`src/rtl/ads131_pkg.sv`:
```
// ----------------------------------------------------------------------------
// ads131_pkg
//   Shared definitions for the ADS131A0x init sequencer: FSM state encoding,
//   SPI command words, error codes, configuration register addresses and
//   small helpers for building WREG commands and their expected echoes.
// ----------------------------------------------------------------------------
package ads131_pkg;

    typedef enum logic [3:0] {
        S_IDLE,
        S_RST_LOW,
        S_RST_WAIT,
        S_POLL,
        S_UNLOCK,
        S_CFG,
        S_WAKEUP,
        S_LOCK,
        S_RUN,
        S_ERROR
    } state_t;

    // Command words understood by the ADC
    localparam logic [15:0] CMD_NULL       = 16'h0000;
    localparam logic [15:0] CMD_UNLOCK     = 16'h0655;
    localparam logic [15:0] CMD_WAKEUP     = 16'h0033;
    localparam logic [15:0] CMD_LOCK       = 16'h0555;
    localparam logic [15:0] CMD_WREG_BASE  = 16'h4000;
    localparam logic [15:0] CMD_RREG_BASE  = 16'h2000;
    localparam logic [15:0] ECHO_WREG_BASE = 16'h2000;

    // error_code values
    localparam logic [2:0] ERR_NONE          = 3'd0;
    localparam logic [2:0] ERR_READY_TIMEOUT = 3'd1;
    localparam logic [2:0] ERR_UNLOCK        = 3'd2;
    localparam logic [2:0] ERR_WREG          = 3'd3;
    localparam logic [2:0] ERR_WAKE_LOCK     = 3'd4;

    // Configuration register addresses
    localparam logic [7:0] A_SYS_CFG = 8'h0B;
    localparam logic [7:0] D_SYS_CFG = 8'h0C;
    localparam logic [7:0] CLK1      = 8'h0D;
    localparam logic [7:0] CLK2      = 8'h0E;
    localparam logic [7:0] ADC_ENA   = 8'h0F;

    // Width shared by the reset-timing and poll counters
    localparam int CNT_W = 16;

    function automatic logic [15:0] wreg_cmd(input logic [7:0] addr, input logic [7:0] data);
        return CMD_WREG_BASE | {addr, data};
    endfunction

    function automatic logic [15:0] wreg_echo(input logic [7:0] addr, input logic [7:0] data);
        return ECHO_WREG_BASE | {addr, data};
    endfunction

    // Saturating increment: counters stick at all-ones instead of wrapping
    function automatic logic [CNT_W-1:0] sat_inc(input logic [CNT_W-1:0] v);
        return (v == '1) ? v : v + CNT_W'(1);
    endfunction

endpackage

```
`src/rtl/ads131_cfg_rom.sv`:
```
// ----------------------------------------------------------------------------
// ads131_cfg_rom
//   Combinational table of register writes issued during configuration.
//   Ports:
//     idx  in  3  table index (0..4 valid)
//     addr out 8  register address for this entry
//     data out 8  value written to that register
// ----------------------------------------------------------------------------
module ads131_cfg_rom
    import ads131_pkg::*;
(
    input  logic [2:0] idx,
    output logic [7:0] addr,
    output logic [7:0] data
);

    // Indices past the end of the table return zeros; the sequencer never
    // reaches them because it stops after the last valid entry.
    always_comb begin
        addr = 8'h00;
        data = 8'h00;
        case (idx)
            3'd0: begin addr = A_SYS_CFG; data = 8'h60; end
            3'd1: begin addr = D_SYS_CFG; data = 8'h3C; end
            3'd2: begin addr = CLK1;      data = 8'h08; end
            3'd3: begin addr = CLK2;      data = 8'h86; end
            3'd4: begin addr = ADC_ENA;   data = 8'h0F; end
            default: begin addr = 8'h00; data = 8'h00; end
        endcase
    end

endmodule

```
`src/rtl/ads131_init_sequencer.sv`:
```
// ----------------------------------------------------------------------------
// ads131_init_sequencer
//   Brings an ADS131A0x from power-up to continuous conversion and then
//   requests a data-frame read on every DRDY falling edge.
//   Ports:
//     system_clock in   1  system clock
//     reset        in   1  synchronous active-high reset
//     start        in   1  pulse: (re)start init from IDLE, RUN or ERROR
//     drdy         in   1  ADC DRDY (active low, already synchronised)
//     adc_reset_n  out  1  ADC hardware reset pin
//     xfer_req     out  1  request to SPI engine, held until xfer_done
//     xfer_cmd     out 16  command word for the requested transaction
//     xfer_done    in   1  pulse: transaction finished, xfer_resp valid
//     xfer_resp    in  16  response word (answers the previous command)
//     frame_req    out  1  pulse: read one data frame (RUN only)
//     busy         out  1  sequence in progress
//     ready        out  1  converting (RUN)
//     error        out  1  sequence aborted (ERROR)
//     error_code   out  3  reason for the abort
// ----------------------------------------------------------------------------
module ads131_init_sequencer
    import ads131_pkg::*;
#(
    parameter int          RESET_LOW_CYCLES  = 50,
    parameter int          RESET_WAIT_CYCLES = 2500,
    parameter int          READY_POLLS       = 64,
    parameter logic [15:0] READY_WORD        = 16'hFF04,
    parameter int          CFG_COUNT         = 5
) (
    input  logic        system_clock,
    input  logic        reset,
    input  logic        start,
    input  logic        drdy,
    output logic        adc_reset_n,
    output logic        xfer_req,
    output logic [15:0] xfer_cmd,
    input  logic        xfer_done,
    input  logic [15:0] xfer_resp,
    output logic        frame_req,
    output logic        busy,
    output logic        ready,
    output logic        error,
    output logic [2:0]  error_code
);

    localparam logic [CNT_W-1:0] LOW_LAST  = CNT_W'(RESET_LOW_CYCLES - 1);
    localparam logic [CNT_W-1:0] WAIT_LAST = CNT_W'(RESET_WAIT_CYCLES - 1);
    localparam logic [CNT_W-1:0] POLL_MAX  = CNT_W'(READY_POLLS);
    localparam logic [2:0]       CFG_LAST  = 3'(CFG_COUNT - 1);

    state_t           state_q,      state_d;
    logic [CNT_W-1:0] cnt_q,        cnt_d;
    logic [CNT_W-1:0] poll_q,       poll_d;
    logic [2:0]       idx_q,        idx_d;
    logic             null_phase_q, null_phase_d;
    logic             xfer_req_q,   xfer_req_d;
    logic [15:0]      xfer_cmd_q,   xfer_cmd_d;
    logic             frame_req_q,  frame_req_d;
    logic [2:0]       err_code_q,   err_code_d;
    logic             drdy_prev_q,  drdy_prev_d;

    logic [7:0]       rom_addr;
    logic [7:0]       rom_data;
    logic [15:0]      phase_cmd;
    logic [15:0]      phase_expect;
    logic [2:0]       phase_err;
    state_t           phase_next;
    logic [CNT_W-1:0] poll_inc;
    logic             drdy_fall;
    logic             restart;

    ads131_cfg_rom u_cfg_rom (
        .idx  (idx_q),
        .addr (rom_addr),
        .data (rom_data)
    );

    assign drdy_fall = drdy_prev_q & ~drdy;
    assign poll_inc  = sat_inc(poll_q);
    assign restart   = start && (state_q == S_IDLE || state_q == S_RUN || state_q == S_ERROR);

    // Per-state command, the echo its following NULL must return, the error
    // raised on a bad echo and the state entered on a good one.
    always_comb begin
        phase_cmd    = CMD_NULL;
        phase_expect = CMD_NULL;
        phase_err    = ERR_NONE;
        phase_next   = state_q;
        case (state_q)
            S_UNLOCK: begin
                phase_cmd    = CMD_UNLOCK;
                phase_expect = CMD_UNLOCK;
                phase_err    = ERR_UNLOCK;
                phase_next   = S_CFG;
            end
            S_CFG: begin
                phase_cmd    = wreg_cmd(rom_addr, rom_data);
                phase_expect = wreg_echo(rom_addr, rom_data);
                phase_err    = ERR_WREG;
                phase_next   = (idx_q == CFG_LAST) ? S_WAKEUP : S_CFG;
            end
            S_WAKEUP: begin
                phase_cmd    = CMD_WAKEUP;
                phase_expect = CMD_WAKEUP;
                phase_err    = ERR_WAKE_LOCK;
                phase_next   = S_LOCK;
            end
            S_LOCK: begin
                phase_cmd    = CMD_LOCK;
                phase_expect = CMD_LOCK;
                phase_err    = ERR_WAKE_LOCK;
                phase_next   = S_RUN;
            end
            default: ;
        endcase
    end

    // Main next-state logic. A transaction is launched whenever xfer_req is
    // low in a command state, so the cycle right after xfer_done is always
    // the mandatory idle gap. null_phase marks that the command itself has
    // gone out and the checking NULL is the one in flight.
    always_comb begin
        state_d      = state_q;
        cnt_d        = cnt_q;
        poll_d       = poll_q;
        idx_d        = idx_q;
        null_phase_d = null_phase_q;
        xfer_req_d   = xfer_req_q;
        xfer_cmd_d   = xfer_cmd_q;
        frame_req_d  = 1'b0;
        err_code_d   = err_code_q;
        drdy_prev_d  = drdy;

        case (state_q)
            S_RST_LOW: begin
                if (cnt_q == LOW_LAST) begin
                    state_d = S_RST_WAIT;
                    cnt_d   = '0;
                end else begin
                    cnt_d = sat_inc(cnt_q);
                end
            end
            S_RST_WAIT: begin
                if (cnt_q == WAIT_LAST) begin
                    state_d = S_POLL;
                    cnt_d   = '0;
                    poll_d  = '0;
                end else begin
                    cnt_d = sat_inc(cnt_q);
                end
            end
            S_POLL: begin
                if (!xfer_req_q) begin
                    xfer_req_d = 1'b1;
                    xfer_cmd_d = CMD_NULL;
                end else if (xfer_done) begin
                    xfer_req_d = 1'b0;
                    if (xfer_resp == READY_WORD) begin
                        state_d      = S_UNLOCK;
                        null_phase_d = 1'b0;
                    end else begin
                        poll_d = poll_inc;
                        if (poll_inc >= POLL_MAX) begin
                            state_d    = S_ERROR;
                            err_code_d = ERR_READY_TIMEOUT;
                        end
                    end
                end
            end
            S_UNLOCK, S_CFG, S_WAKEUP, S_LOCK: begin
                if (!xfer_req_q) begin
                    xfer_req_d = 1'b1;
                    xfer_cmd_d = null_phase_q ? CMD_NULL : phase_cmd;
                end else if (xfer_done) begin
                    xfer_req_d = 1'b0;
                    if (!null_phase_q) begin
                        null_phase_d = 1'b1;
                    end else begin
                        null_phase_d = 1'b0;
                        if (xfer_resp != phase_expect) begin
                            state_d    = S_ERROR;
                            err_code_d = phase_err;
                        end else begin
                            state_d = phase_next;
                            if (state_q == S_CFG) begin
                                idx_d = (idx_q == CFG_LAST) ? 3'd0 : idx_q + 3'd1;
                            end
                        end
                    end
                end
            end
            S_RUN: begin
                frame_req_d = drdy_fall;
            end
            default: ;
        endcase

        // start from a resting state wipes all progress and the error code
        if (restart) begin
            state_d      = S_RST_LOW;
            cnt_d        = '0;
            poll_d       = '0;
            idx_d        = 3'd0;
            null_phase_d = 1'b0;
            xfer_req_d   = 1'b0;
            err_code_d   = ERR_NONE;
        end
    end

    // State and output registers; the DRDY history resets high so a line
    // that is already low after reset is not seen as a falling edge.
    always_ff @(posedge system_clock) begin
        if (reset) begin
            state_q      <= S_IDLE;
            cnt_q        <= '0;
            poll_q       <= '0;
            idx_q        <= 3'd0;
            null_phase_q <= 1'b0;
            xfer_req_q   <= 1'b0;
            xfer_cmd_q   <= 16'h0000;
            frame_req_q  <= 1'b0;
            err_code_q   <= ERR_NONE;
            drdy_prev_q  <= 1'b1;
        end else begin
            state_q      <= state_d;
            cnt_q        <= cnt_d;
            poll_q       <= poll_d;
            idx_q        <= idx_d;
            null_phase_q <= null_phase_d;
            xfer_req_q   <= xfer_req_d;
            xfer_cmd_q   <= xfer_cmd_d;
            frame_req_q  <= frame_req_d;
            err_code_q   <= err_code_d;
            drdy_prev_q  <= drdy_prev_d;
        end
    end

    assign adc_reset_n = (state_q != S_RST_LOW);
    assign xfer_req    = xfer_req_q;
    assign xfer_cmd    = xfer_cmd_q;
    assign frame_req   = frame_req_q;
    assign busy        = !(state_q == S_IDLE || state_q == S_RUN || state_q == S_ERROR);
    assign ready       = (state_q == S_RUN);
    assign error       = (state_q == S_ERROR);
    assign error_code  = err_code_q;

endmodule

```
`config.mk`:
```
export PLATFORM = asap7
export DESIGN_NAME = ads131_init_sequencer
export DESIGN_NICKNAME = d
export VERILOG_FILES = /design/src/rtl/ads131_pkg.sv /design/src/rtl/ads131_cfg_rom.sv /design/src/rtl/ads131_init_sequencer.sv
export SDC_FILE = /design/constraint.sdc
export NUM_CORES = 1
export LEC_CHECK = 0
export BUFFER_PORTS_ARGS = -buffer_cell BUFx4_ASAP7_75t_R
export CORE_ASPECT_RATIO = 1.75
export CORE_MARGIN = 1
export CORE_UTILIZATION = 60
export CORNER = WC
export DETAILED_ROUTE_END_ITERATION = 6
export PLACE_DENSITY = 0.82
export SLEW_MARGIN = 20
export SYNTH_ARGS = -nofsm -noshare
export SYNTH_HDL_FRONTEND = slang
export SYNTH_SLANG_ARGS = --single-unit
```
`constraint.sdc`:
```
# times in ps, capacitances in fF
create_clock -name system_clock -period 740 [get_ports system_clock]
set_clock_uncertainty 5 [all_clocks]
set_input_delay 185 -clock system_clock [delete_from_list [all_inputs] [get_ports system_clock]]
set_output_delay 185 -clock system_clock [all_outputs]
set_load 5 [all_outputs]
```
==> out/qor.yml, run 1 <==
outcome: "complete, no violations"
synthesis.area_um2: 59.5
clk_pin_slew_ps: 36
placedInstanceArea_um2: 63.7
gr-usage-all-layers_pct: 10.7
yosysUniqueCellTypes: 36
slew_violations: 0
synth-async-reset-ratio_pct: 0
wl_m3_um: 723
finalPower_w: 0.000289
overflow: 0
critPathArrivalTime_ps: 716
seq_power_share_pct: 30.3
cts_tree: "built"
synth-seq-area-share_pct: 28.9
hpwl_um: 965
clk-insertion-delay-late_ps: 92
final_area_um2: 66.3
cp_top_family: "simple AND/OR/NAND/NOR gates"
postCtsSetupBuffers: 0
end_kind: "flip-flop"
max_freq_mhz: 1520
multiInputGateArea_um2: 36.5
drt_iter0_drc: 59
synthFlopType: "DFFHQNx1"
final_common_cell: "DFFHQNx1"
switching_power_w: 0.000109
die_w_um: 9.53
drtPass1Iterations: 2
vias_per_cell: 7.25
worstPathBufferInverterCount: 1
timing.setup.tns_ps: 0
antenna_left: 0
die_y_um: 15.2
syn_to_final_growth_pct: 11.4
power.internal_w: 0.000180
grt_max_degree: 19
numCtsBuffers: 9
layout_min_cycle_time_ps: 656
postCtsHoldBufs: 0
max_stage_delay_ps: 126
route.m4.wl_um: 74
vias: 4519
start_util_pct: 61.6
synthCells: 500
nets: 543
htree_levels: 3
clock_sinks: 59
finalSetupViolations: 0
critPathSlowestCell: "DFFHQNx1"
m2_length_um: 363
layout_common_cells: "DFFHQNx1, BUFx4, INVx1"
rr_startpoint: "idx_q[1]"
ys_warn_count: 1
wl_mm: 1.23
cellLeakagePower_nw: 918
cp_cell_sequence: "INVx1, OR5x1, AND3x1, OR3x1, OR5x1, OR4x1, OR3x1, AOI221x1"
fin_crit_sh_pct: 88.7
cap_violations: 0
critical_path_depth: 8
pwr-share-comb_pct: 43.0
whs_ps: 76.4
crit_required_ps: 799
gp_congestion: 0.604
hold_class: "reg -> reg"
clockPowerShare_pct: 26.6
worstMarginPinSlew_ps: 196
ctsLongestPathBuffers: 2
diodes: 0
syn_area_per_cell_um2: 0.119
worstHoldStart: "drdy_prev_q"
crit_type: "reg -> reg"
power.density_mw_per_mm2: 4360
p_sw_share_pct: 37.5
hold_viol: 0
path_max_fanout: 10
crit_start: "idx_q[1]"
root_buffer: "BUFx4"
wire_per_inst_um: 1.98
cp-start-kind: "flip-flop"
core_um2: 96.6
io_pins: 46
grt_pass1_wl_mm: 1.96
r2r_cells: 8
min_path_cells: 2
synth-seq-cells: 59
drive_above_1_share_pct: 37.6
cts_resized: 0
max_slew_margin_pct: 38.7
rsz0062_at_grt: "no"
portBuffers: 42
dieArea_um2: 145
utilization_pct: 68.7
peakVddDrop_mv: 1.26
seq_area_um2: 17.2
fillers: 548
route.detailed.drc: 0
row_count: 48
grt_pass1_vias: 4334
cell families after synthesis:
group                  count (synthesis)  share of synthesized area (%)
AND/OR/NAND/NOR                      207                           32.1
flip-flops                            59                           28.9
XOR/XNOR                              18                           4.85
AO/OA/AOI/OAI                        125                           24.3
other                                  1                         0.0735
buffers and inverters                 90                           9.77
final timing paths:
check | endpoint | slack [ps]
setup / recovery | state_q[2] | 84
hold reg to reg | frame_req | 76
setup reg to reg | state_q[2] | 84
hold / removal | frame_req | 76
final cells by class:
cell class | count | share of cell area [%]
inverters | 46 | 3.03
well taps | 96 | 4.22
clock inverters | 4 | 0.901
tie cells | 3 | 0.198
clock buffers | 12 | 3.01
repair buffers | 53 | 7.70
flip-flops and latches | 59 | 25.9
multi-input cells | 350 | 55.0
layer usage:
layer  GRT usage (%)  part of all wire [%]  vias to the layer above
M1                 -                     -                     1778
M2              17.8                    29                     2444
M3              26.1                    59                      243
M4              1.99                   6.0                       54
M5              5.05                   5.7                        0
M6                 0                     0                        0
M7                 0                     0                        -
stage by stage:
stage | cells | setup WS [ps]
after global placement | 607 | 54.7
after floorplan | 502 | 118
final | 623 | 83.6
after global routing | 623 | 72.1
after CTS | 623 | 90.3
after detailed placement | 607 | 50.0
flip-flops by register name (all words and copies together) (netlist names):
name,flops
drdy_prev_q,1
idx_q,3
frame_req,1
cnt_q,16
state_q,4
poll_q,16
xfer_cmd,13
error_code,3
xfer_req,1
null_phase_q,1
synth_stat cells, types with 16 or more instances:
cell,count,area (µm²)
OR3x1,35,3.06
OR2x2,16,1.40
DFFHQNx1,59,17.2
AND3x1,30,2.62
NOR2x1,32,2.80
BUFx2,31,2.26
OA211x2,20,2.33
AND2x2,24,2.10
OAI21x1,18,2.10
INVx1,46,2.01
AO21x1,20,1.75
OA21x2,41,4.18
NAND2x1,28,2.45
worst reg2reg max path, stage delays in order (launching register included):
cell and delay, ps:
DFFHQNx1 126, INVx1 52, OR5x1 98, AND3x1 42, OR3x1 46, OR5x1 77
OR4x1 100, OR3x1 60, AOI221x1 25
power groups by stage:
stage,clock network (W),registers [W],logic (W)
2_1_floorplan,0,0.0000894,0.000113
3_3_place_gp,0,0.0000907,0.000123
3_5_place_dp,0,0.0000908,0.000123
4_1_cts,0.0000775,0.0000878,0.000124
5_1_grt,0.0000800,0.0000880,0.000129
6_report,0.0000770,0.0000878,0.000125
(Power assumes the default switching activity.)
==> inputs of run 2 (changes only) <==
--- a/config.mk
+++ b/config.mk
@@ -5,13 +5,14 @@
 export SDC_FILE = /design/constraint.sdc
 export NUM_CORES = 1
 export LEC_CHECK = 0
-export BUFFER_PORTS_ARGS = -buffer_cell BUFx4_ASAP7_75t_R
+export BUFFER_PORTS_ARGS = -buffer_cell BUFx2_ASAP7_75t_R
 export CORE_ASPECT_RATIO = 1.75
 export CORE_MARGIN = 1
-export CORE_UTILIZATION = 60
+export CORE_UTILIZATION = 61
 export CORNER = WC
+export CTS_BUF_LIST = BUFx4_ASAP7_75t_R BUFx8_ASAP7_75t_R
 export DETAILED_ROUTE_END_ITERATION = 6
-export PLACE_DENSITY = 0.82
+export PLACE_DENSITY = 0.84
 export SLEW_MARGIN = 20
 export SYNTH_ARGS = -nofsm -noshare
 export SYNTH_HDL_FRONTEND = slang
==> run 2 against run 1 <==
Combinational power hardly changed. Wire length hardly changed. Register-to-register slack better by 9 ps. Hold slack better by 3.0 ps. Sequential power is 1% lower. Cell area is 3.3% lower. Core utilization is 1.8 points lower. Power is 9.5% lower. Non-clock buffer count stayed put. Critical endpoint unchanged. Largest power group unchanged.
==> out/qor.yml, run 2 (synthesis results as in run 1) <==
worstPathBufferInverterCount: 1  # unchanged
hold_class: "reg -> reg"
crit_type: "reg -> reg"
gr-usage-all-layers_pct: 10.8  # +0.077 points
layout_common_cells: "DFFHQNx1, BUFx2, INVx1"
cp_top_family: "simple AND/OR/NAND/NOR gates"
row_count: 48  # unchanged
overflow: 0  # unchanged
postCtsSetupBuffers: 0  # unchanged
antenna_left: 0  # unchanged
finalSetupViolations: 0  # unchanged
fin_crit_sh_pct: 87.5  # -1.2 points
grt_max_degree: 20  # +1
portBuffers: 42  # unchanged
dieArea_um2: 143  # -1.4%
final_area_um2: 64.1  # -3.3%
path_max_fanout: 10  # unchanged
layout_min_cycle_time_ps: 647  # -9.17 ps
syn_to_final_growth_pct: 7.69
critPathArrivalTime_ps: 706  # -10 ps
vias: 4502  # -0.38%
placedInstanceArea_um2: 62.5  # -1.8%
final_common_cell: "DFFHQNx1"
worstMarginPinSlew_ps: 197  # +0.293 ps
htree_levels: 3  # unchanged
cp_cell_sequence: "INVx1, OR5x1, AND3x1, OR3x1, OR5x1, OR4x1, OR3x1, AOI221x1"
power.density_mw_per_mm2: 4090  # -6.4%
die_y_um: 15.1  # -0.72%
numCtsBuffers: 9  # unchanged
clk-insertion-delay-late_ps: 92  # about the same
utilization_pct: 66.9  # -1.8 points
cp-start-kind: "flip-flop"
critPathSlowestCell: "DFFHQNx1"
rsz0062_at_grt: "no"
cts_tree: "built"
fin_cells: 623  # unchanged
postCtsHoldBufs: 0  # unchanged
nets: 543  # unchanged
max_stage_delay_ps: 124  # about the same
slew_violations: 0  # unchanged
max_slew_margin_pct: 38.6  # -0.091 points
grt_pass1_vias: 4344  # +0.23%
timing.setup.tns_ps: 0  # unchanged
die_w_um: 9.47  # -0.65%
drive_above_1_share_pct: 37.6  # unchanged
clk_pin_slew_ps: 37  # about the same
core_um2: 95.9  # -0.72%
end_kind: "flip-flop"
drtPass1Iterations: 4  # +2
wire_per_inst_um: 1.98  # about the same
grt_pass1_wl_mm: 1.96  # about the same
peakVddDrop_mv: 1.24  # -2.2%
gp_congestion: 0.609  # +0.88%
wl_mm: 1.23  # about the same
diodes: 0  # unchanged
start_util_pct: 62.1  # +0.45 points
clock_sinks: 59  # unchanged
outcome: "complete, no violations"
post-place-cells: 607  # unchanged
route.detailed.drc: 0  # unchanged
fillers: 527  # -3.8%
cellLeakagePower_nw: 847  # -7.8%
hold_viol: 0  # unchanged
crit_required_ps: 799  # about the same
ctsLongestPathBuffers: 2  # unchanged
finalPower_w: 0.000262  # -9.5%
vias_per_cell: 7.23  # -0.38%
drt_iter0_drc: 73  # +24%
hpwl_um: 967  # +0.26%
max_freq_mhz: 1540  # +1.4%
io_pins: 46  # unchanged
root_buffer: "BUFx4"
cts_resized: 0  # unchanged
cap_violations: 0  # unchanged
==> run 2: power breakdown <==
| group | leakage, nW | internal, W | total (W) | switching, W |
|---|---|---|---|---|
| registers | 150 | 0.0000831 | 0.0000865 | 0.00000329 |
| clock network | 25.5 | 0.0000213 | 0.0000526 | 0.0000313 |
| logic | 672 | 0.0000483 | 0.000123 | 0.0000738 |
| total | 847 | 0.000153 | 0.000262 | 0.000108 |
==> run 2: worst register-to-register path, stage by stage, from the launching register on <==
cell      delay [ps]
DFFHQNx1         124
INVx1             52
OR5x1             95
AND3x1            41
OR3x1             46
OR5x1             75
OR4x1             99
OR3x1             60
AOI221x1          23
==> run 2: layout make-up <==
cell class              count  area, µm²  share of cell area, %
multi-input cells         350       36.5                   56.9
flip-flops and latches     59       17.2                   26.8
repair buffers             53       3.94                   6.14
tie cells                   3      0.131                  0.205
clock inverters             7      0.642                   1.00
inverters                  46       2.01                   3.14
well taps                  96       2.80                   4.37
clock buffers               9      0.919                   1.43
==> run 2: worst paths after layout <==
check | start | cells past startpoint | to | slack [ps]
hold / removal | drdy_prev_q | 2 | frame_req | 79
setup reg to reg | idx_q[1] | 8 | state_q[2] | 93
setup / recovery | idx_q[1] | 8 | state_q[2] | 93
hold reg to reg | drdy_prev_q | 2 | frame_req | 79
==> run 2: metal layers <==
layer  vias up  track usage [%]  wire (µm)
M6           0                0          0
M5           0             4.89         73
M3         231             26.1        707
M7           -                0          0
M2        2431             17.9        366
M4          62             2.56         84
M1        1778                -          -
==> run 2: per-stage QoR <==
step                setup WS [ps]  hold slack, ps
global route                 77.5            84.0
floorplan                     118            75.6
finish                       92.7            79.4
detailed placement           77.5            80.2
global placement             81.0            76.4
CTS                          95.5            80.1
==> inputs of run 3 (changes only) <==
--- a/config.mk
+++ b/config.mk
@@ -5,13 +5,13 @@
 export SDC_FILE = /design/constraint.sdc
 export NUM_CORES = 1
 export LEC_CHECK = 0
-export BUFFER_PORTS_ARGS = -buffer_cell BUFx2_ASAP7_75t_R
 export CORE_ASPECT_RATIO = 1.75
 export CORE_MARGIN = 1
-export CORE_UTILIZATION = 61
+export CORE_UTILIZATION = 65
 export CORNER = WC
 export CTS_BUF_LIST = BUFx4_ASAP7_75t_R BUFx8_ASAP7_75t_R
 export DETAILED_ROUTE_END_ITERATION = 6
+export DONT_BUFFER_PORTS = 1
 export PLACE_DENSITY = 0.84
 export SLEW_MARGIN = 20
 export SYNTH_ARGS = -nofsm -noshare
==> run 3 against run 2 <==
Non-clock buffer count fell by 42. Sequential share of layout area rose by 1.4 points. Die area fell by 5.1%. Global-route usage rose by 0.31 points. Hold slack got worse by 7.4 ps. First-iteration DRC count fell by 11%. Critical path depth did not move. Final cell count fell by 7.4%. Clock-buffer cell count rose by 2.
==> out/qor.yml, run 3 (synthesis results as in run 1) <==
worstMarginPinSlew_ps: 185  # -11.4 ps
finalPower_w: 0.000260  # -0.58%
critPathSlowestCell: "DFFHQNx1"
post-place-cells: 561  # -7.6%
end_kind: "flip-flop"
path_max_fanout: 10  # unchanged
switching_power_w: 0.000106  # -2.4%
power.density_mw_per_mm2: 4270  # +4.5%
cap_violations: 0  # unchanged
vias_per_cell: 7.57  # +4.7%
max_freq_mhz: 1550  # +0.24%
row_count: 46  # -4.2%
hold_class: "in -> reg"
dieArea_um2: 135  # -5.1%
ctsLongestPathBuffers: 2  # unchanged
fillers: 530  # +0.57%
root_buffer: "BUFx4"
cellLeakagePower_nw: 783  # -7.5%
power.internal_w: 0.000154  # +0.77%
clk-insertion-delay-late_ps: 92  # about the same
diodes: 0  # unchanged
pwr-share-comb_pct: 44.3  # -2.6 points
drt_iter0_drc: 65  # -11%
vias: 4366  # -3.0%
grt_max_degree: 19  # -5.0%
postCtsHoldBufs: 0  # unchanged
clockPowerShare_pct: 21.8  # +1.7 points
cts_resized: 0  # unchanged
max_stage_delay_ps: 122  # -3 ps
m2_length_um: 349  # -4.6%
max_slew_margin_pct: 42.1  # +3.5 points
cp_top_family: "simple AND/OR/NAND/NOR gates"
gp_congestion: 0.618  # +1.5%
finalSetupViolations: 0  # unchanged
syn_to_final_growth_pct: 2.50
wl_mm: 1.21  # -1.5%
core_um2: 89.2  # -7.0%
antenna_left: 0  # unchanged
timing.setup.tns_ps: 0  # unchanged
drtPass1Iterations: 4  # unchanged
die_y_um: 14.7  # -2.7%
fin_cells: 577  # -7.4%
clock_sinks: 59  # unchanged
layout_common_cells: "DFFHQNx1, INVx1, OA21x2"
cp-start-kind: "flip-flop"
grt_pass1_vias: 4128  # -5.0%
layout_min_cycle_time_ps: 646  # -1.53 ps
start_util_pct: 66.7  # +4.6 points
crit_path_frequent_cell: "OR5x1"
route.detailed.drc: 0  # unchanged
worstPathBufferInverterCount: 1  # unchanged
wl_m3_um: 707  # unchanged
critPathArrivalTime_ps: 727  # +22 ps
nets: 501  # -7.7%
slew_violations: 0  # unchanged
fin_crit_sh_pct: 87.3  # -0.21 points
die_w_um: 9.23  # -2.5%
peakVddDrop_mv: 1.23  # -0.49%
wire_per_inst_um: 2.10  # +6.3%
io_pins: 46  # unchanged
route.m4.wl_um: 87  # +3.6%
crit_type: "reg -> reg"
hpwl_um: 954  # -1.4%
final_common_cell: "DFFHQNx1"
crit_required_ps: 822  # +23 ps
p_sw_share_pct: 40.6  # -0.77 points
overflow: 0  # unchanged
gr-usage-all-layers_pct: 11.1  # +0.31 points
clk_pin_slew_ps: 35  # -2 ps
seq_power_share_pct: 33.8  # +0.8 points
hold_viol: 0  # unchanged
outcome: "complete, no violations"
portBuffers: 0  # -100%
cp_cell_sequence: "INVx1, OR5x1, AND3x1, OR3x1, OR5x1, OR4x1, OA21x2, OA211x2"
rsz0062_at_grt: "no"
htree_levels: 3  # unchanged
numCtsBuffers: 9  # unchanged
drive_above_1_share_pct: 32.2  # -5.4 points
cts_tree: "built"
grt_pass1_wl_mm: 1.90  # -3.1%
postCtsSetupBuffers: 0  # unchanged
==> run 3: changes by cell type in the layout (fill, tap and decap cells not counted), moves of 2 or more <==
cell,previous run,this run
INVx4,0,2
INVx5,2,0
BUFx8,0,2
BUFx2,52,10
==> run 3: path summary, 6_finish.rpt <==
check,slack [ps],cells past startpoint,end,from
setup reg to reg,94,8,state_q[3],idx_q[1]
setup / recovery,94,8,state_q[3],idx_q[1]
hold / removal,72,1,xfer_cmd[10],reset
hold reg to reg,74,2,frame_req,drdy_prev_q
==> run 3: power groups by stage <==
stage	clock network (W)	logic [W]	registers, W
detailed placement	0	0.000114	0.0000911
global placement	0	0.000112	0.0000910
global route	0.0000597	0.000119	0.0000884
floorplan	0	0.000113	0.0000894
CTS	0.0000569	0.000114	0.0000881
finish	0.0000569	0.000115	0.0000881
==> run 3: metal layers <==
| layer | global-route usage (%) | vias up | share of wire, % |
|---|---|---|---|
| M7 | 0 | - | 0 |
| M6 | 0 | 0 | 0 |
| M5 | 5.05 | 2 | 5.7 |
| M4 | 3.14 | 61 | 7.2 |
| M3 | 27.4 | 263 | 58 |
| M2 | 17.4 | 2346 | 29 |
| M1 | - | 1694 | - |
==> run 3: final cells by class <==
class / instances / area, µm² / share of cell area, %
repair buffers: 11 / 0.816 / 1.34
clock buffers: 11 / 1.27 / 2.08
clock inverters: 5 / 0.437 / 0.717
flip-flops and latches: 59 / 17.2 / 28.2
multi-input cells: 350 / 36.5 / 59.8
inverters: 46 / 2.01 / 3.30
well taps: 92 / 2.68 / 4.40
tie cells: 3 / 0.131 / 0.215
==> run 3: per-stage QoR <==
step / util [%] / hold slack [ps] / setup slack (ps) / area, µm²
finish: 68.4 / 72.0 / 94.2 / 61.0
global route: 68.4 / 65.6 / 78.0 / 61.0
CTS: 68.4 / 70.4 / 96.8 / 61.0
detailed placement: 66.5 / 79.8 / 84.5 / 59.3
global placement: 66.5 / 76.1 / 89.2 / 59.3
floorplan: - / 75.6 / 118 / 59.6
